[config.mk]
export PLATFORM = asap7
export DESIGN_NAME = seq_mul_32bit
export DESIGN_NICKNAME = d
export VERILOG_FILES = /design/src/rtl/seq_mul_32bit.sv
export SDC_FILE = /design/constraint.sdc
export NUM_CORES = 1
export LEC_CHECK = 0
export BUFFER_PORTS_ARGS = -buffer_cell BUFx4_ASAP7_75t_R
export CORE_ASPECT_RATIO = 0.6
export CORE_MARGIN = 1
export CORE_UTILIZATION = 55
export CORNER = TC
export CTS_CLUSTER_SIZE = 20
export DETAILED_ROUTE_END_ITERATION = 6
export HOLD_SLACK_MARGIN = 10.0
export PLACE_DENSITY = 0.79
export RECOVER_POWER = 100
export SETUP_SLACK_MARGIN = 15.0
export SLEW_MARGIN = 20
export SYNTH_ARGS = -nofsm -noshare
export SYNTH_HDL_FRONTEND = slang
export SYNTH_SLANG_ARGS = --single-unit
[constraint.sdc]
# times in ps, capacitances in fF
create_clock -name clk -period 980 [get_ports clk]
set_clock_uncertainty 15 [all_clocks]
set_input_delay 196 -clock clk [delete_from_list [all_inputs] [get_ports clk]]
set_output_delay 196 -clock clk [all_outputs]
set_load 1 [all_outputs]
[src/rtl/seq_mul_32bit.sv]
// Iterative 32x32->64 shift-add multiplier with one reused 32-bit CLA adder; MUL_SIGNED_EN adds is_signed.
// Latency 32 cycles from accepted start to done (1 with a zero operand if ZERO_SKIP); start ignored while busy.

module seq_mul_32bit_cla (
  input  logic [31:0] a,
  input  logic [31:0] b,
  input  logic        c_in,
  output logic [31:0] sum,
  output logic        c_out
);
  logic [31:0] w_p;
  logic [31:0] w_g;
  logic [31:0] w_c;
  logic [7:0]  w_gp;
  logic [7:0]  w_gg;
  logic [8:0]  w_gc;

  assign w_p = a ^ b;
  assign w_g = a & b;
  assign w_gc[0] = c_in;

  // Full lookahead inside each 4-bit group, group carries chained between groups.
  for (genvar gi = 0; gi < 8; gi++) begin : g_grp
    localparam int B = 4 * gi;
    assign w_c[B]   = w_gc[gi];
    assign w_c[B+1] = w_g[B] | (w_p[B] & w_gc[gi]);
    assign w_c[B+2] = w_g[B+1] | (w_p[B+1] & w_g[B]) | (w_p[B+1] & w_p[B] & w_gc[gi]);
    assign w_c[B+3] = w_g[B+2] | (w_p[B+2] & w_g[B+1]) | (w_p[B+2] & w_p[B+1] & w_g[B])
                    | (w_p[B+2] & w_p[B+1] & w_p[B] & w_gc[gi]);
    assign w_gp[gi] = &w_p[B+3:B];
    assign w_gg[gi] = w_g[B+3] | (w_p[B+3] & w_g[B+2]) | (w_p[B+3] & w_p[B+2] & w_g[B+1])
                    | (w_p[B+3] & w_p[B+2] & w_p[B+1] & w_g[B]);
    assign w_gc[gi+1] = w_gg[gi] | (w_gp[gi] & w_gc[gi]);
  end

  assign sum   = w_p ^ w_c;
  assign c_out = w_gc[8];
endmodule

module seq_mul_32bit #(
  parameter int unsigned ZERO_SKIP = 1
) (
  input  logic        clk,
  input  logic        rst_n,
  input  logic        start,
  input  logic [31:0] op_a,
  input  logic [31:0] op_b,
`ifdef MUL_SIGNED_EN
  input  logic        is_signed,
`endif
  output logic        busy,
  output logic        done,
  output logic [63:0] product
);
  typedef enum logic [1:0] {S_IDLE, S_RUN, S_DONE} state_t;

  state_t      r_state;
  state_t      w_state_nxt;
  logic [31:0] r_mcand;
  logic [31:0] r_hi;
  logic [31:0] r_lo;
  logic [5:0]  r_cnt;
  logic [63:0] r_product;

  logic        w_accept;
  logic        w_zero;
  logic        w_last;
  logic [31:0] w_mag_a;
  logic [31:0] w_mag_b;
  logic [31:0] w_add_b;
  logic [31:0] w_sum;
  logic        w_c_out;
  logic [63:0] w_shift;
  logic [63:0] w_result;

  assign w_accept = start && ((r_state == S_IDLE) || (r_state == S_DONE));
  assign w_zero   = (ZERO_SKIP != 0) && ((op_a == 32'd0) || (op_b == 32'd0));
  assign w_last   = (r_state == S_RUN) && (r_cnt == 6'd31);

`ifdef MUL_SIGNED_EN
  logic r_sign;
  // 0x80000000 negates to itself, which read unsigned is the correct magnitude 2^31.
  assign w_mag_a  = (is_signed && op_a[31]) ? (-op_a) : op_a;
  assign w_mag_b  = (is_signed && op_b[31]) ? (-op_b) : op_b;
  assign w_result = r_sign ? (-w_shift) : w_shift;
`else
  assign w_mag_a  = op_a;
  assign w_mag_b  = op_b;
  assign w_result = w_shift;
`endif

  assign w_add_b = r_lo[0] ? r_mcand : 32'd0;

  seq_mul_32bit_cla u_cla (
    .a     (r_hi),
    .b     (w_add_b),
    .c_in  (1'b0),
    .sum   (w_sum),
    .c_out (w_c_out)
  );

  // Carry becomes bit 64 of the partial product before the right shift drops bit 0.
  assign w_shift = {w_c_out, w_sum, r_lo[31:1]};

  always_ff @(posedge clk or negedge rst_n) begin
    if (!rst_n) begin
      r_state <= S_IDLE;
    end else begin
      r_state <= w_state_nxt;
    end
  end

  always_comb begin
    w_state_nxt = r_state;
    case (r_state)
      S_IDLE: begin
        if (w_accept) w_state_nxt = w_zero ? S_DONE : S_RUN;
      end
      S_RUN: begin
        if (w_last) w_state_nxt = S_DONE;
      end
      S_DONE: begin
        if (w_accept) w_state_nxt = w_zero ? S_DONE : S_RUN;
        else          w_state_nxt = S_IDLE;
      end
      default: w_state_nxt = S_IDLE;
    endcase
  end

  always_ff @(posedge clk or negedge rst_n) begin
    if (!rst_n) begin
      r_mcand   <= 32'd0;
      r_hi      <= 32'd0;
      r_lo      <= 32'd0;
      r_cnt     <= 6'd0;
      r_product <= 64'd0;
`ifdef MUL_SIGNED_EN
      r_sign    <= 1'b0;
`endif
    end else if (w_accept) begin
      r_mcand <= w_mag_a;
      r_hi    <= 32'd0;
      r_lo    <= w_mag_b;
      r_cnt   <= 6'd0;
`ifdef MUL_SIGNED_EN
      r_sign  <= is_signed & (op_a[31] ^ op_b[31]);
`endif
      if (w_zero) r_product <= 64'd0;
    end else if (r_state == S_RUN) begin
      r_hi  <= w_shift[63:32];
      r_lo  <= w_shift[31:0];
      r_cnt <= r_cnt + 6'd1;
      if (w_last) r_product <= w_result;
    end
  end

  assign busy    = (r_state == S_RUN);
  assign done    = (r_state == S_DONE);
  assign product = r_product;
endmodule

== Yosys cells after proc, flatten, opt, wreduce, memory -nomap -nowiden ==
Cells that the tools add are included.

* Mux-type cells: 16
* Bitwise gates (word level): 193
* Eq/ne operators: 6
* Reductions and logical operators: 18
* $add $sub $neg: 1

{| class="wikitable"
|+ Operator list
! operator !! count
|-
| two-way mux 64 bit || 4
|-
| two-way mux 32 bit || 5
|-
| AND 1 bit || 114
|-
| bitwise OR 1 bit || 76
|-
| logical NOT 32 bit || 2
|-
| bitwise XOR 32 bit || 2
|-
| AND 32 bit || 1
|-
| AND reduction 4 bit || 7
|-
| two-way mux 6 bit || 2
|-
| two-way mux 2 bit || 4
|-
| adder 6 x 1 -> 6 bit (second input constant) || 1
|-
| == test 6 x 5 -> 1 bit (second input constant) || 1
|-
| one-hot mux 2 bit (3 select lines) || 1
|-
| != test 2 x 1 -> 1 bit (second input constant) || 2
|-
| nonzero test 2 bit || 2
|-
| AND reduction 3 bit || 1
|-
| == test 2 x 1 -> 1 bit (second input constant) || 1
|-
| == test 2 bit (second input constant) || 1
|-
| logical AND 1 bit || 2
|-
| logical NOT 2 bit || 1
|-
| logical OR 1 bit || 2
|-
| != test 2 bit (second input constant) || 1
|-
| AND reduction 2 bit || 1
|}

* Bits in registers: 168
* Logic and storage cells: 240
* Input bits: 67

== Longest topological paths before layout ==
Gate-level depths: netlist of the first run.

* Depth in word-level cells: 24
* Gate-level depth with buffers: 25
* Gate-level depth less buffers: 18

== Cells and area by module ==
Synthesis of the first run repeated with hierarchy kept, for this count alone.

* Cell total of the unflattened synthesis: 910
* Area total of the unflattened synthesis: 136.819 sq um

{| class="wikitable"
|+ Modules (own cells, without submodules)
! module !! cells each !! times used !! seq. area each (sq um) !! area each (sq um)
|-
| seq_mul_32bit || 725 || 1 || 63.685 || 114.497
|-
| seq_mul_32bit_cla || 185 || 1 || 0.000 || 22.322
|}

== Worst setup path before layout of the first run ==
OpenSTA, ideal clock, no wires.

* Path kind: reg-to-reg
* Start point: reg r_lo[0]
* End point: reg r_product[50] (netlist: product[50])
* Library setup time: 19.1 ps
* Period minus slack after synthesis: 772.5 ps
* Setup slack: 207.5 ps
* Buffers on the path: 7
* Arrival time: 738.4 ps
* Cell stages (with the launch flop): 26
* Path through: DFFASRHQNx1 BUFx6f BUFx6f BUFx3 BUFx2 BUFx2 BUFx2 OR3x1 FAx1 INVx1 OA21x2 OR3x1 AO33x2 AO21x1 BUFx2 OAI22x1 OA211x2 NOR2x1 FAx1 INVx1 AO21x1 AO21x1 OA21x2 XNOR2x2 AND3x1 AO21x1

* Longest elaborated chain between the ends: 18
* Elaborated cells on any way between the ends: 56

{| class="wikitable"
|+ Ends and longest elaborated chain
! element !! line !! text
|-
| start: declaration || 61 || <nowiki>logic [31:0] r_lo;</nowiki>
|-
| start signal: assignment || 143 || <nowiki>r_lo <= w_mag_b;</nowiki>
|-
| start signal: assignment || 151 || <nowiki>r_lo <= w_shift[31:0];</nowiki>
|-
| two-way mux 32 bit (*) || 92 || <nowiki>assign w_add_b = r_lo[0] ? r_mcand : 32'd0;</nowiki>
|-
| bitwise XOR 32 bit or AND 32 bit (tied branches) || 18, 19 ||
|-
| AND 1 bit (on tied branches) || 31, 32 ||
|-
| bitwise OR 1 bit, or another cell as far along || 31 || <nowiki>assign w_gg[gi] = w_g[B+3] | (w_p[B+3] & w_g[B+2]) | (w_p[B+3] & w_p[B+2] & w_g[B+1])</nowiki>
|-
| bitwise OR 1 bit or AND 1 bit (tied branches) || 31, 32 ||
|-
| bitwise OR 1 bit || 32 || <nowiki>| (w_p[B+3] & w_p[B+2] & w_p[B+1] & w_g[B]);</nowiki>
|-
| AND 1 bit || 33 || <nowiki>assign w_gc[gi+1] = w_gg[gi] | (w_gp[gi] & w_gc[gi]);</nowiki>
|-
| bitwise OR 1 bit || 33 ||
|-
| (+2 left out) || - ||
|-
| AND 1 bit || 33 ||
|-
| bitwise OR 1 bit || 33 ||
|-
| AND 1 bit || 29 || <nowiki>| (w_p[B+2] & w_p[B+1] & w_p[B] & w_gc[gi]);</nowiki>
|-
| bitwise OR 1 bit || 29 ||
|-
| bitwise XOR 32 bit (*) || 36 || <nowiki>assign sum = w_p ^ w_c;</nowiki>
|-
| two-way mux 64 bit (*) || 153 || <nowiki>if (w_last) r_product <= w_result;</nowiki>
|-
| two-way mux 64 bit (*) || 149 || <nowiki>end else if (r_state == S_RUN) begin</nowiki>
|-
| two-way mux 64 bit (*) || 140 || <nowiki>end else if (w_accept) begin</nowiki>
|-
| end signal: assignment || 153 ||
|-
| end: declaration || 63 || <nowiki>logic [63:0] r_product;</nowiki>
|}

Mark *: on every way between the ends. The rest lies on a longest branch, timed or not. The select of a mux whose other input is x is not followed.
A chain may end at the register's enable or synchronous reset.

== Final worst setup path of the first run ==
Ends and elaborated chain as after synthesis.

==> results of run 1 <==
## critical path, delay by kind of cell (launching register included)
family	cells	cell delay (ps)
adder cells (fa/ha/maj)	2	70
flip-flops	1	60
AO/OA/AOI/OAI	9	257
AND/OR/NAND/NOR	4	125
buffers and inverters	3	110
XOR/XNOR	1	31
## registers in the layout (all words and copies together), names as in the netlist
register / count
r_state: 2
r_lo: 32
r_mcand: 32
product: 64
r_cnt: 6
r_hi: 32
## logic make-up (layout without fill, tap and decap cells)
group / count (synthesis) / after routing / share of synthesized area
other cells: 1 / 168 / 0.000311
buf+inv: 228 / 330 / 0.0883
flops: 168 / 168 / 0.453
fa+ha+maj: 28 / 28 / 0.0308
xor+xnor: 55 / 55 / 0.0631
compound gates: 293 / 293 / 0.228
simple gates: 210 / 210 / 0.136
## stage by stage
stage	util	std cells	power (mW)	hold slack (ps)
floorplan	-	1150	0.974	39.8
global placement	0.637	1310	1.07	41.6
detailed placement	0.637	1310	1.08	42.3
CTS	0.659	1342	1.26	41.9
global route	0.658	1342	1.30	43.2
finish	0.658	1342	1.26	41.2
## Yosys cell counts, drive strengths merged, types with 7 or more instances
cell type / n
DFFASRHQN: 168
OAI22: 10
FA: 9
OA21: 20
XNOR2: 46
MAJ: 19
OR5: 12
OR2: 32
AO32: 62
AO22: 32
OA211: 16
OAI21: 23
INV: 156
NOR2: 46
AO21: 110
NAND2: 25
OR4: 20
AND3: 23
XOR2: 9
OR3: 28
AND2: 18
AOI21: 7
BUF: 72
## final cells by class
cell class	instances	area, um2	share of cell area
multi-input combinational	586	64.4	0.392
sequential	168	63.7	0.387
timing repair buffer	142	14.2	0.0862
tie	168	7.35	0.0447
inverter	156	6.82	0.0415
clock buffer	28	5.00	0.0304
tap	90	2.62	0.0160
clock inverter	4	0.321	0.00195
## placed cells by master (no fill, tap or decap), types with 3 or more instances in the layout
cell type,instances
TIEHIx1,168
OR3x1,28
AO32x1,62
BUFx2,14
BUFx4,131
AND2x2,18
OA211x2,16
INVx1,156
BUFx10,20
XOR2x2,9
AO22x1,32
OAI21x1,23
OR5x1,12
BUFx8,3
DFFASRHQNx1,168
NAND2x1,25
NOR2x1,46
AND4x1,5
FAx1,9
AO221x1,5
OA21x2,20
XNOR2x2,43
MAJx2,19
AO21x1,110
OAI22x1,10
AND3x1,23
XNOR2x1,3
OR4x1,20
AOI21x1,7
OR2x2,32
## metal layers
metal / track usage / share of wire
M4: 0.0360 / 0.15
M7: 0 / 0
M2: 0.302 / 0.35
M5: 0.0403 / 0.046
M3: 0.210 / 0.45
M6: 0 / 0
## worst max path at each step
| stage | cells past startpoint | endpoint | start | slack (ps) |
|---|---|---|---|---|
| 2_1_floorplan | 25 | product[50]$_DFFE_PN0P_ | r_lo[0]$_DFFE_PN0P_ | 207 |
| 3_3_place_gp | 19 | product[50]$_DFFE_PN0P_ | r_lo[0]$_DFFE_PN0P_ | 328 |
| 3_5_place_dp | 19 | product[50]$_DFFE_PN0P_ | r_lo[0]$_DFFE_PN0P_ | 313 |
| 4_1_cts | 19 | product[50]$_DFFE_PN0P_ | r_lo[0]$_DFFE_PN0P_ | 307 |
| 5_1_grt | 19 | product[50]$_DFFE_PN0P_ | r_lo[0]$_DFFE_PN0P_ | 265 |
| 6_report | 19 | product[50]$_DFFE_PN0P_ | r_lo[0]$_DFFE_PN0P_ | 289 |
## power by group through the flow
| stage | registers (mW) | clock network, mW | logic [mW] |
|---|---|---|---|
| 2_1_floorplan | 0.391 | 0 | 0.584 |
| 3_3_place_gp | 0.421 | 0 | 0.646 |
| 3_5_place_dp | 0.423 | 0 | 0.654 |
| 4_1_cts | 0.419 | 0.180 | 0.656 |
| 5_1_grt | 0.426 | 0.187 | 0.686 |
| 6_report | 0.420 | 0.180 | 0.659 |
==> metrics.md, run 1 <==
| Metric | Value |
|---|---|
| Status | `complete, but fails checks` |
| Failing checks | `max-capacitance violations, max-slew violations` |
| WL M2 | `between 1000 and 1500 um` |
| Full die area | `326 um2` |
| Register area share after synthesis | `0.453` |
| Clk buf depth | `2` |
| Routed wl M4 | `478 um` |
| Reg2reg path depth | `19` |
| Net Sw Power | `0.470 mW` |
| Design area | `164 um2` |
| RSZ-0062 raised after global routing | `no` |
| Largest net degree at the start of global routing | `about 110` |
| Max transition margin | `-0.658` |
| Leak Pwr | `about 120 nW` |
| CP max FO | `31` |
| Logic pwr share | `0.523` |
| Final Hold Fails | `0` |
| WHS Path Cells | `1` |
| Die W | `about 23 um` |
| Post-Syn Area | `141 um2` |
| CTS Hold Bufs | `0` |
| Synth top area share | `0.453` |
| Routed WL | `between 3000 and 4000 um` |
| Post-CTS Setup Repair Bufs | `0` |
| Worst-Skew Late Latency | `88 ps` |
| Worst path max stage delay | `60 ps` |
| Gr usage total | `0.118` |
| Slowest CP cell | `DFFASRHQNx1` |
| Largest area contributor in the netlist | `DFFASRHQNx1` |
| Routed WL per cell | `approximately 2.4 um` |
| Clock period minus worst slack | `~690 ps` |
| R2r setup slk | `a little under 300 ps` |
| Critical hold path startpoint | `product[44]$_DFFE_PN0P_` |
| Num CTS Buffers | `17` |
| Final worst slack | `between 200 and 300 ps` |
| Clk sinks | `168` |
| Element type at the critical path end | `flop` |
| Number of antenna-violating nets in the routed design | `0` |
| Number of global-route vias before repair | `a little over 9000` |
| # H-tree levels | `4` |
| Synth Register Bits | `~170` |
| Most frequent CP cell | `AO21x1` |
| Placer Congestion | `0.562` |
| Port buffer count | `132` |
| Starting DRT DRC Count | `420` |
| Fmax | `1.45 GHz` |
| Setup crit start kind | `flop` |
| DIE HEIGHT | `14.4 um` |
| Grt ovf | `0` |
| Pre-CTS WS | `313 ps` |
| Filler cells | `about 1300` |
| Final HPWL DP | `2180 um` |
| Cell Pwr Density | `roughly 7700 nW/um2` |
| Crit path required time | `1032 ps` |
| Yosys warns | `1` |
| Post_cts resized | `0` |
| M3 WL post-DR | `1430 um` |
| Final net count | `1315` |
| # setup viols final | `0` |
| Final routed DRC violation total | `0` |
| Worst EP arrival | `around 740 ps` |
| Clock share of power | `0.143` |
| Initial Utilization | `0.562` |
| Part of the cycle the worst path needs | `0.705` |
| Critical path class | `flop to flop` |
| Placed cell areas | `between 150 and 200 um2` |
| Post-Syn Area per Cell | `0.143 um2` |
| Max_cap viols | `1` |
| Mapped Cells | `983` |
| WHS Endpoint | `product[44]$_DFFE_PN0P_` |
| Std cell rows | `45` |
| Drt via density | `7.83` |
| R2r startpoint | `r_lo[0]$_DFFE_PN0P_` |
| Yosys cell types | `37` |
| Root Driver | `BUFx4` |
| CORE AREA | `250 um2` |
| N_diodes | `0` |
| First-pass GRT wire length | `between 4000 and 5000 um` |
| Area growth syn-to-layout | `17.0%` |
| Fin Setup TNS | `0 ps` |
| Critical path cell sequence | `BUFx2 -> OR3x1 -> FAx1 -> INVx1 -> OA21x2 -> OR3x1 -> AO33x2 -> AO21x1 -> OAI22x1 -> OA211x2 -> NOR2x1 -> FAx1 -> INVx1 -> AO21x1 -> AO21x1 -> OA21x2 -> XNOR2x2 -> AND3x1 -> AO21x1` |
| Share of layout cells above drive strength 1 | `0.271` |
| Flop pwr share | `0.334` |
| Internal power | `around 0.8 mW` |
| Synth Flop Type | `DFFASRHQNx1` |
| Max VDD drop | `0.00227 V` |
| Slew Limit Fails | `114` |
| Routed vias | `between 10000 and 15000` |
| Tightest Pin Transition | `~530 ps` |
| CTS tree | `built` |
| Async SR Flop Fraction | `1.00` |
| Sw Share | `0.374` |
| Top post-synthesis cells by area | `DFFASRHQNx1 (45%), AO21x1 (6.8%), AO32x1 (5.1%)` |
| Crit Reg-Reg Endpoint | `product[50]$_DFFE_PN0P_` |
| DR pass1 iterations | `4` |
| I/O Pins | `133` |
| Clock-pin slew on the worst setup and hold paths | `16 ps` |
| Min-Delay Path Class | `flop to flop` |
(Power assumes the default switching activity.)
==> inputs of run 2 (changes only) <==
- ABC_AREA: unset -> 1
- CORE_UTILIZATION: 55 -> 53
- clock period: 980 -> 563 ps (I/O delays scaled with it)
==> run 2 against run 1 <==
Clock power is 61% higher; combinational power up 70%; the flow now finishes without violations; register-to-register slack worse by 270 ps; global-route usage shrank 0.44 points; sequential power grew 60%; first-iteration DRC count shrank 35%; sequential share of layout area up 1.1 points; utilization fell by 1.2 points; sequential cell count stayed put; final area fell by 2.9%.
==> metrics.md, run 2 <==
| Metric | Value |
|---|---|
| Setup crit start kind | `flop` |
| Placed cells | `1332 (+1.7%)` |
| Routed WL per cell | `2.18 um (-7.8%)` |
| Final worst slack | `22.0 ps (-267 ps)` |
| CORE AREA | `247 um2 (-1.0%)` |
| CP max FO | `9 (-71%)` |
| I/O Pins | `133 (unchanged)` |
| Tightest Pin Transition | `310 ps (-221 ps)` |
| Placer Congestion | `0.568 (+1.0%)` |
| Critical path class | `flop to flop` |
| Crit path required time | `616 ps (-417 ps)` |
| Yosys warns | `1 (unchanged)` |
| DR pass1 iterations | `4 (unchanged)` |
| Starting DRT DRC Count | `272 (-35%)` |
| Max_cap viols | `0 (-1)` |
| Leak Pwr | `109 nW (-5.6%)` |
| Synth Register Bits | `168 (unchanged)` |
| Design area | `160 um2 (-2.9%)` |
| Max reg flops | `64 (unchanged)` |
| Slew Limit Fails | `0 (-100%)` |
| Std cell rows | `45 (unchanged)` |
| Initial Utilization | `0.537 (-0.0256)` |
| Post-synth top cells | `INVx1 (198), DFFASRHQNx1 (168), AO21x1 (119), AO32x1 (83), NOR2x1 (76)` |
| Grt ovf | `0 (unchanged)` |
| Num CTS Buffers | `17 (unchanged)` |
| Post-Syn Area per Cell | `0.135 um2 (-5.5%)` |
| Area growth syn-to-layout | `20.3%` |
| N_diodes | `0 (unchanged)` |
| M3 WL post-DR | `1360 um (-4.5%)` |
| Routed vias | `10200 (-3.0%)` |
| Largest area contributor in the netlist | `DFFASRHQNx1` |
| Top post-synthesis cells by area | `DFFASRHQNx1 (48%), AO21x1 (7.8%), AO32x1 (7.3%)` |
| Die W | `22.4 um (-0.91%)` |
| First-pass GRT wire length | `4670 um (-4.0%)` |
| Final routed DRC violation total | `0 (unchanged)` |
| Max VDD drop | `0.00481 V (+110%)` |
| Logic pwr share | `0.539 (+0.016)` |
| Pre-CTS WS | `-7.24 ps (-320 ps)` |
| Number of antenna-violating nets in the routed design | `0 (unchanged)` |
| Clk buf depth | `2 (unchanged)` |
| Clock-pin slew on the worst setup and hold paths | `17 ps (about the same)` |
| Full die area | `320 um2 (-1.8%)` |
| Worst-Skew Late Latency | `88 ps (about the same)` |
| Share of layout cells above drive strength 1 | `0.200 (-0.0706)` |
| Placed cell areas | `154 um2 (-3.6%)` |
| Sw Share | `0.395 (+0.0213)` |
| WL M2 | `1090 um (-3.7%)` |
| Synth Flop Type | `DFFASRHQNx1` |
| Final net count | `1352 (+2.8%)` |
| # setup viols final | `0 (unchanged)` |
| # H-tree levels | `4 (unchanged)` |
| Flop pwr share | `0.323 (-0.011)` |
| Routed wl M4 | `456 um (-4.6%)` |
| Max transition margin | `0.0315 (+0.690)` |
| Leading cell type in the layout, fill and taps excluded | `INVx1` |
| Post-Syn Area | `133 um2 (-5.5%)` |
| Async SR Flop Fraction | `1.00 (unchanged)` |
| Count leader, synth | `INVx1` |
| CTS tree | `built` |
| Port buffer count | `132 (unchanged)` |
| Commonest non-fill, non-tap cells in the layout | `INVx1 (198), DFFASRHQNx1 (168), TIEHIx1 (168)` |
| Fmax | `1.85 GHz (+28%)` |
| Status | `finished, final reports clean` |
| Clk sinks | `168 (unchanged)` |
| Gr usage total | `0.114 (-0.00439)` |
| R2r setup slk | `22 ps (-267 ps)` |
| Part of the cycle the worst path needs | `0.961 (+0.256)` |
| Clock share of power | `0.139 (-0.004)` |
| Routed WL | `3010 um (-5.3%)` |
| Fin Setup TNS | `0 ps (unchanged)` |
| Largest net degree at the start of global routing | `72 (-37%)` |
| Number of global-route vias before repair | `9041 (-2.6%)` |
| Element type at the critical path end | `flop` |
| Clock period minus worst slack | `541 ps (-150 ps)` |
| Cell Pwr Density | `13100 nW/um2 (+71%)` |
| RSZ-0062 raised after global routing | `yes` |
| Mapped Cells | `983 (unchanged)` |
| Internal power | `1.26 mW (+60%)` |
| DIE HEIGHT | `14.3 um (-0.86%)` |
| Final Non-Filler Cells | `1379 (+2.8%)` |
| Min-Delay Path Class | `primary input to flop` |
| Drt via density | `7.40 (-5.6%)` |
| Root Driver | `BUFx4` |
| Synth top area share | `0.480 (+0.0266)` |
| Net Sw Power | `0.824 mW (+75%)` |
| Register area share after synthesis | `0.480 (+0.0266)` |
| Final Hold Fails | `0 (unchanged)` |
| Final HPWL DP | `2120 um (-2.8%)` |
| Yosys cell types | `32 (-14%)` |
| Worst EP arrival | `594 ps (-149 ps)` |
[run 2: cell types whose count changed in the layout (fill, tap and decap cells not counted), moves of 23 or more]
cell,before,now
AO22x1,32,0
OR2x2,32,1
AND3x1,23,46
NOR2x1,46,76
INVx1,156,198
XNOR2x2,43,2
[run 2: power by group through the flow]
stage | registers (mW) | logic, mW | clock network (mW)
6_report | 0.673 | 1.12 | 0.290
5_1_grt | 0.681 | 1.18 | 0.303
4_1_cts | 0.673 | 1.10 | 0.292
3_5_place_dp | 0.680 | 1.09 | 0
3_3_place_gp | 0.678 | 1.08 | 0
2_1_floorplan | 0.668 | 0.889 | 0
[run 2: final timing paths]
kind	end	cells after the start	startpoint
min in group asynchronous	r_lo[23]$_DFFE_PN0P_	1	rst_n
max in group asynchronous	r_hi[25]$_DFFE_PN0P_	2	rst_n
min reg2reg	r_hi[31]$_DFFE_PN0P_	1	r_hi[31]$_DFFE_PN0P_
max	product[58]$_DFFE_PN0P_	19	r_lo[0]$_DFFE_PN0P_
max reg2reg	product[58]$_DFFE_PN0P_	19	r_lo[0]$_DFFE_PN0P_
min	r_mcand[27]$_DFFE_PN0P_	2	op_a[27]
[run 2: final cells by class]
| cell class | instances | area (um2) |
|---|---|---|
| fillers | 1311 | 87.7 |
| repair buffers | 161 | 15.9 |
| clock buffers | 19 | 3.72 |
| multi-input cells | 560 | 56.2 |
| tie cells | 168 | 7.35 |
| inverters | 200 | 8.81 |
| well taps | 90 | 2.62 |
| clock inverters | 13 | 1.37 |
| flip-flops and latches | 168 | 63.7 |
[run 2: through the flow]
| step | hold WS [ps] | power [mW] | util |
|---|---|---|---|
| CTS | 33.9 | 2.07 | 0.643 |
| floorplan | 41.1 | 1.56 | - |
| detailed placement | 43.7 | 1.77 | 0.621 |
| global route | 31.6 | 2.16 | 0.646 |
| global placement | 43.0 | 1.75 | 0.621 |
| finish | 38.2 | 2.09 | 0.646 |
[run 2: routing by layer]
layer | vias to the layer above | global-route usage
M2 | 5509 | 0.289
M3 | 875 | 0.203
M6 | 0 | 0
M5 | 2 | 0.0344
M4 | 129 | 0.0387
M1 | 3684 | -
M7 | - | 0
[run 2: worst max-delay path, cell delays in order, from the launching register on]
cell	delay [ps]
DFFASRHQNx1	76
BUFx10	38
BUFx6f	22
OR3x1	32
NAND2x1	17
INVx1	19
NAND2x1	19
INVx1	9
AND2x2	23
INVx1	11
OAI21x1	16
AOI21x1	28
OAI21x1	24
FAx1	34
NOR2x1	20
OR3x1	36
AND3x1	18
OR3x1	29
INVx1	12
AO21x1	19
[run 2: logic make-up after synthesis]
| kind of cell | share of synthesized area |
|---|---|
| fa+ha+maj | 0.0138 |
| other cells | 0.000329 |
| compound gates | 0.219 |
| buf+inv | 0.0968 |
| flops | 0.480 |
| xor+xnor | 0.0110 |
| simple gates | 0.180 |
[run 2: what timing repair did]
action,4_1_cts,5_1_grt
setup buffers,2,13
endpoints found under the hold margin,0,0
hold buffers,0,0
gates resized for setup,4,1
gates cloned,1,0
endpoints found under the setup margin,6,12
pin swaps,1,6
==> inputs of run 3 (changes only) <==
- CORE_UTILIZATION: 53 -> 30
- PLACE_DENSITY: 0.79 -> 0.51
==> run 3 against run 2 <==
Non-clock buffer count fell by 11; setup slack got worse by 2.2 ps; fmax down 0.40%; sequential share of layout area fell by 1.1 points; critical path depth is the same; register-to-register slack worse by 2 ps; sequential cell count stayed put; final area up 2.8%; combinational power about the same; power rose by 4.7%; global-route usage fell by 3.7 points.
==> metrics.md, run 3 (synthesis results as in run 2) <==
| Metric | Value |
|---|---|
| Setup crit start kind | `flop` |
| Max reg flops | `64 (unchanged)` |
| Final Hold Fails | `0 (unchanged)` |
| Leading cell type in the layout, fill and taps excluded | `INVx1` |
| Clock period minus worst slack | `543 ps (+2.16 ps)` |
| R2r startpoint | `r_lo[0]$_DFFE_PN0P_` |
| Largest net degree at the start of global routing | `67 (-6.9%)` |
| Filler cells | `2226 (+70%)` |
| Most frequent CP cell | `AOI21x1` |
| CP Depth | `19 (unchanged)` |
| Worst Path Buf+Inv | `3 (-3)` |
| Final Non-Filler Cells | `1429 (+3.6%)` |
| First-pass GRT wire length | `5140 um (+10%)` |
| Min-Delay Path Class | `flop to flop` |
| Clk buf depth | `2 (unchanged)` |
| Worst path max stage delay | `73 ps (-3 ps)` |
| Part of the cycle the worst path needs | `0.965 (+0.00383)` |
| Max_cap viols | `0 (unchanged)` |
| R2r setup slk | `20 ps (-2 ps)` |
| Port buffer count | `132 (unchanged)` |
| Num CTS Buffers | `17 (unchanged)` |
| Reg2reg path depth | `19 (unchanged)` |
| Clk sinks | `168 (unchanged)` |
| Drt via density | `7.07 (-4.5%)` |
| Gr usage total | `0.0771 (-0.0369)` |
| Final HPWL DP | `2370 um (+12%)` |
| Tightest Pin Transition | `301 ps (-9.17 ps)` |
| CTS tree | `built` |
| WHS Path Cells | `1 (-1)` |
| Cell Pwr Density | `13300 nW/um2 (+1.8%)` |
| # setup viols final | `0 (unchanged)` |
| Crit path max-delay family | `simple AND/OR/NAND/NOR gates` |
| DIE HEIGHT | `18.3 um (+28%)` |
| Status | `finished, final reports clean` |
| CORE AREA | `439 um2 (+78%)` |
| Routed WL | `3410 um (+13%)` |
| Routed wl M4 | `255 um (-44%)` |
| Critical path class | `flop to flop` |
| Crit path required time | `608 ps (-8 ps)` |
| Root Driver | `BUFx8` |
| # H-tree levels | `4 (unchanged)` |
| Max transition margin | `0.0601 (+0.0286)` |
| Slew Limit Fails | `0 (unchanged)` |
| Hold_ws | `43.0 ps (+4.84 ps)` |
| Placed cell areas | `156 um2 (+1.4%)` |
| Clock-pin slew on the worst setup and hold paths | `15 ps (-2 ps)` |
| Worst-Skew Late Latency | `83 ps (-5 ps)` |
| Final worst slack | `19.9 ps (-2.16 ps)` |
| Number of global-route vias before repair | `8952 (-0.98%)` |
| Final net count | `1341 (-0.81%)` |
| Critical path cell sequence | `OR3x1 -> FAx1 -> INVx1 -> NAND2x1 -> OAI21x1 -> AOI21x1 -> NAND2x1 -> AOI21x1 -> AOI21x1 -> OAI21x1 -> AOI21x1 -> BUFx3 -> FAx1 -> AND3x1 -> OR3x1 -> AOI21x1 -> OR3x1 -> INVx1 -> AO21x1` |
| Initial Utilization | `0.302 (-0.234)` |
| Crit Reg-Reg Endpoint | `product[54]$_DFFE_PN0P_` |
| Die W | `29.2 um (+30%)` |
| Fmax | `1.84 GHz (-0.40%)` |
| Routed vias | `10100 (-0.99%)` |
| Commonest non-fill, non-tap cells in the layout | `INVx1 (197), DFFASRHQNx1 (168), TIEHIx1 (168)` |
| Worst EP arrival | `588 ps (-6 ps)` |
| N_diodes | `0 (unchanged)` |
| CP max FO | `4 (-5)` |
| Starting DRT DRC Count | `270 (-0.74%)` |
| Grt ovf | `0 (unchanged)` |
| Area growth syn-to-layout | `23.6%` |
| M3 WL post-DR | `1510 um (+11%)` |
| Fin Setup TNS | `0 ps (unchanged)` |
| Std cell rows | `60 (+33%)` |
| Placed cells | `1395 (+4.7%)` |
| Share of layout cells above drive strength 1 | `0.193 (-0.00688)` |
| Placer Congestion | `0.552 (-2.8%)` |
| Number of antenna-violating nets in the routed design | `0 (unchanged)` |
| RSZ-0062 raised after global routing | `yes` |
| Final routed DRC violation total | `0 (unchanged)` |
| WL M2 | `1500 um (+38%)` |
| Max VDD drop | `0.00382 V (-21%)` |
| Element type at the critical path end | `flop` |
| CTS Hold Bufs | `0 (unchanged)` |
| WHS Endpoint | `product[63]$_DFFE_PN0P_` |
| Routed WL per cell | `2.38 um (+9.2%)` |
| Slowest CP cell | `DFFASRHQNx1` |
| Pre-CTS WS | `2.23 ps (+9.47 ps)` |
| Leak Pwr | `112 nW (+3.0%)` |
| I/O Pins | `133 (unchanged)` |
| Full die area | `534 um2 (+67%)` |
| DR pass1 iterations | `3 (-1)` |
| Design area | `164 um2 (+2.8%)` |
| Critical hold path startpoint | `product[63]$_DFFE_PN0P_` |
-- run 3: report_power, final --
group	internal, mW	switching, mW
registers	0.581	0.0903
clock network	0.221	0.184
logic	0.521	0.587
-- run 3: final cells by class --
class                   instances  area (um2)  share of cell area
tie cells                     168        7.35              0.0448
clock buffers                  17        5.31              0.0323
repair buffers                150        15.1              0.0921
clock inverters                15        3.27              0.0199
multi-input cells             560        56.2               0.342
flip-flops and latches        168        63.7               0.388
inverters                     200        8.81              0.0537
well taps                     151        4.40              0.0268
-- run 3: worst max-delay path by stage --
stage | start | endpoint | slack (ps)
5_1_grt | r_lo[0]$_DFFE_PN0P_ | product[54]$_DFFE_PN0P_ | -2
6_report | r_lo[0]$_DFFE_PN0P_ | product[54]$_DFFE_PN0P_ | 20
4_1_cts | r_lo[0]$_DFFE_PN0P_ | product[54]$_DFFE_PN0P_ | 16
2_1_floorplan | r_lo[0]$_DFFE_PN0P_ | product[58]$_DFFE_PN0P_ | -14
3_5_place_dp | r_lo[0]$_DFFE_PN0P_ | product[58]$_DFFE_PN0P_ | 2
3_3_place_gp | r_lo[0]$_DFFE_PN0P_ | product[58]$_DFFE_PN0P_ | 12
-- run 3: layer usage --
layer / global-route usage / part of all wire
M7: 0 / 0
M6: 0 / 0
M5: 0.0251 / 0.041
M4: 0.0201 / 0.075
M3: 0.137 / 0.44
M2: 0.199 / 0.44
-- run 3: per-stage QoR --
stage	util	total power, mW
2_1_floorplan	-	1.56
6_report	0.374	2.18
5_1_grt	0.374	2.28
4_1_cts	0.375	2.20
3_3_place_gp	0.355	1.78
3_5_place_dp	0.355	1.79
-- run 3: repair_timing --
item | CTS | global route
pin swaps | 1 | 7
setup endpoints to repair | 4 | 6
endpoints found under the hold margin | 0 | 0
setup buffers | 1 | 1
resized for setup | 4 | 0
-- run 3: worst reg2reg max path: cells and delay by family, from the launching register on --
| kind | cells | stage delay, ps |
|---|---|---|
| flops | 1 | 73 |
| fa+ha+maj | 2 | 54 |
| compound gates | 8 | 149 |
| buf+inv | 3 | 64 |
| simple gates | 6 | 168 |
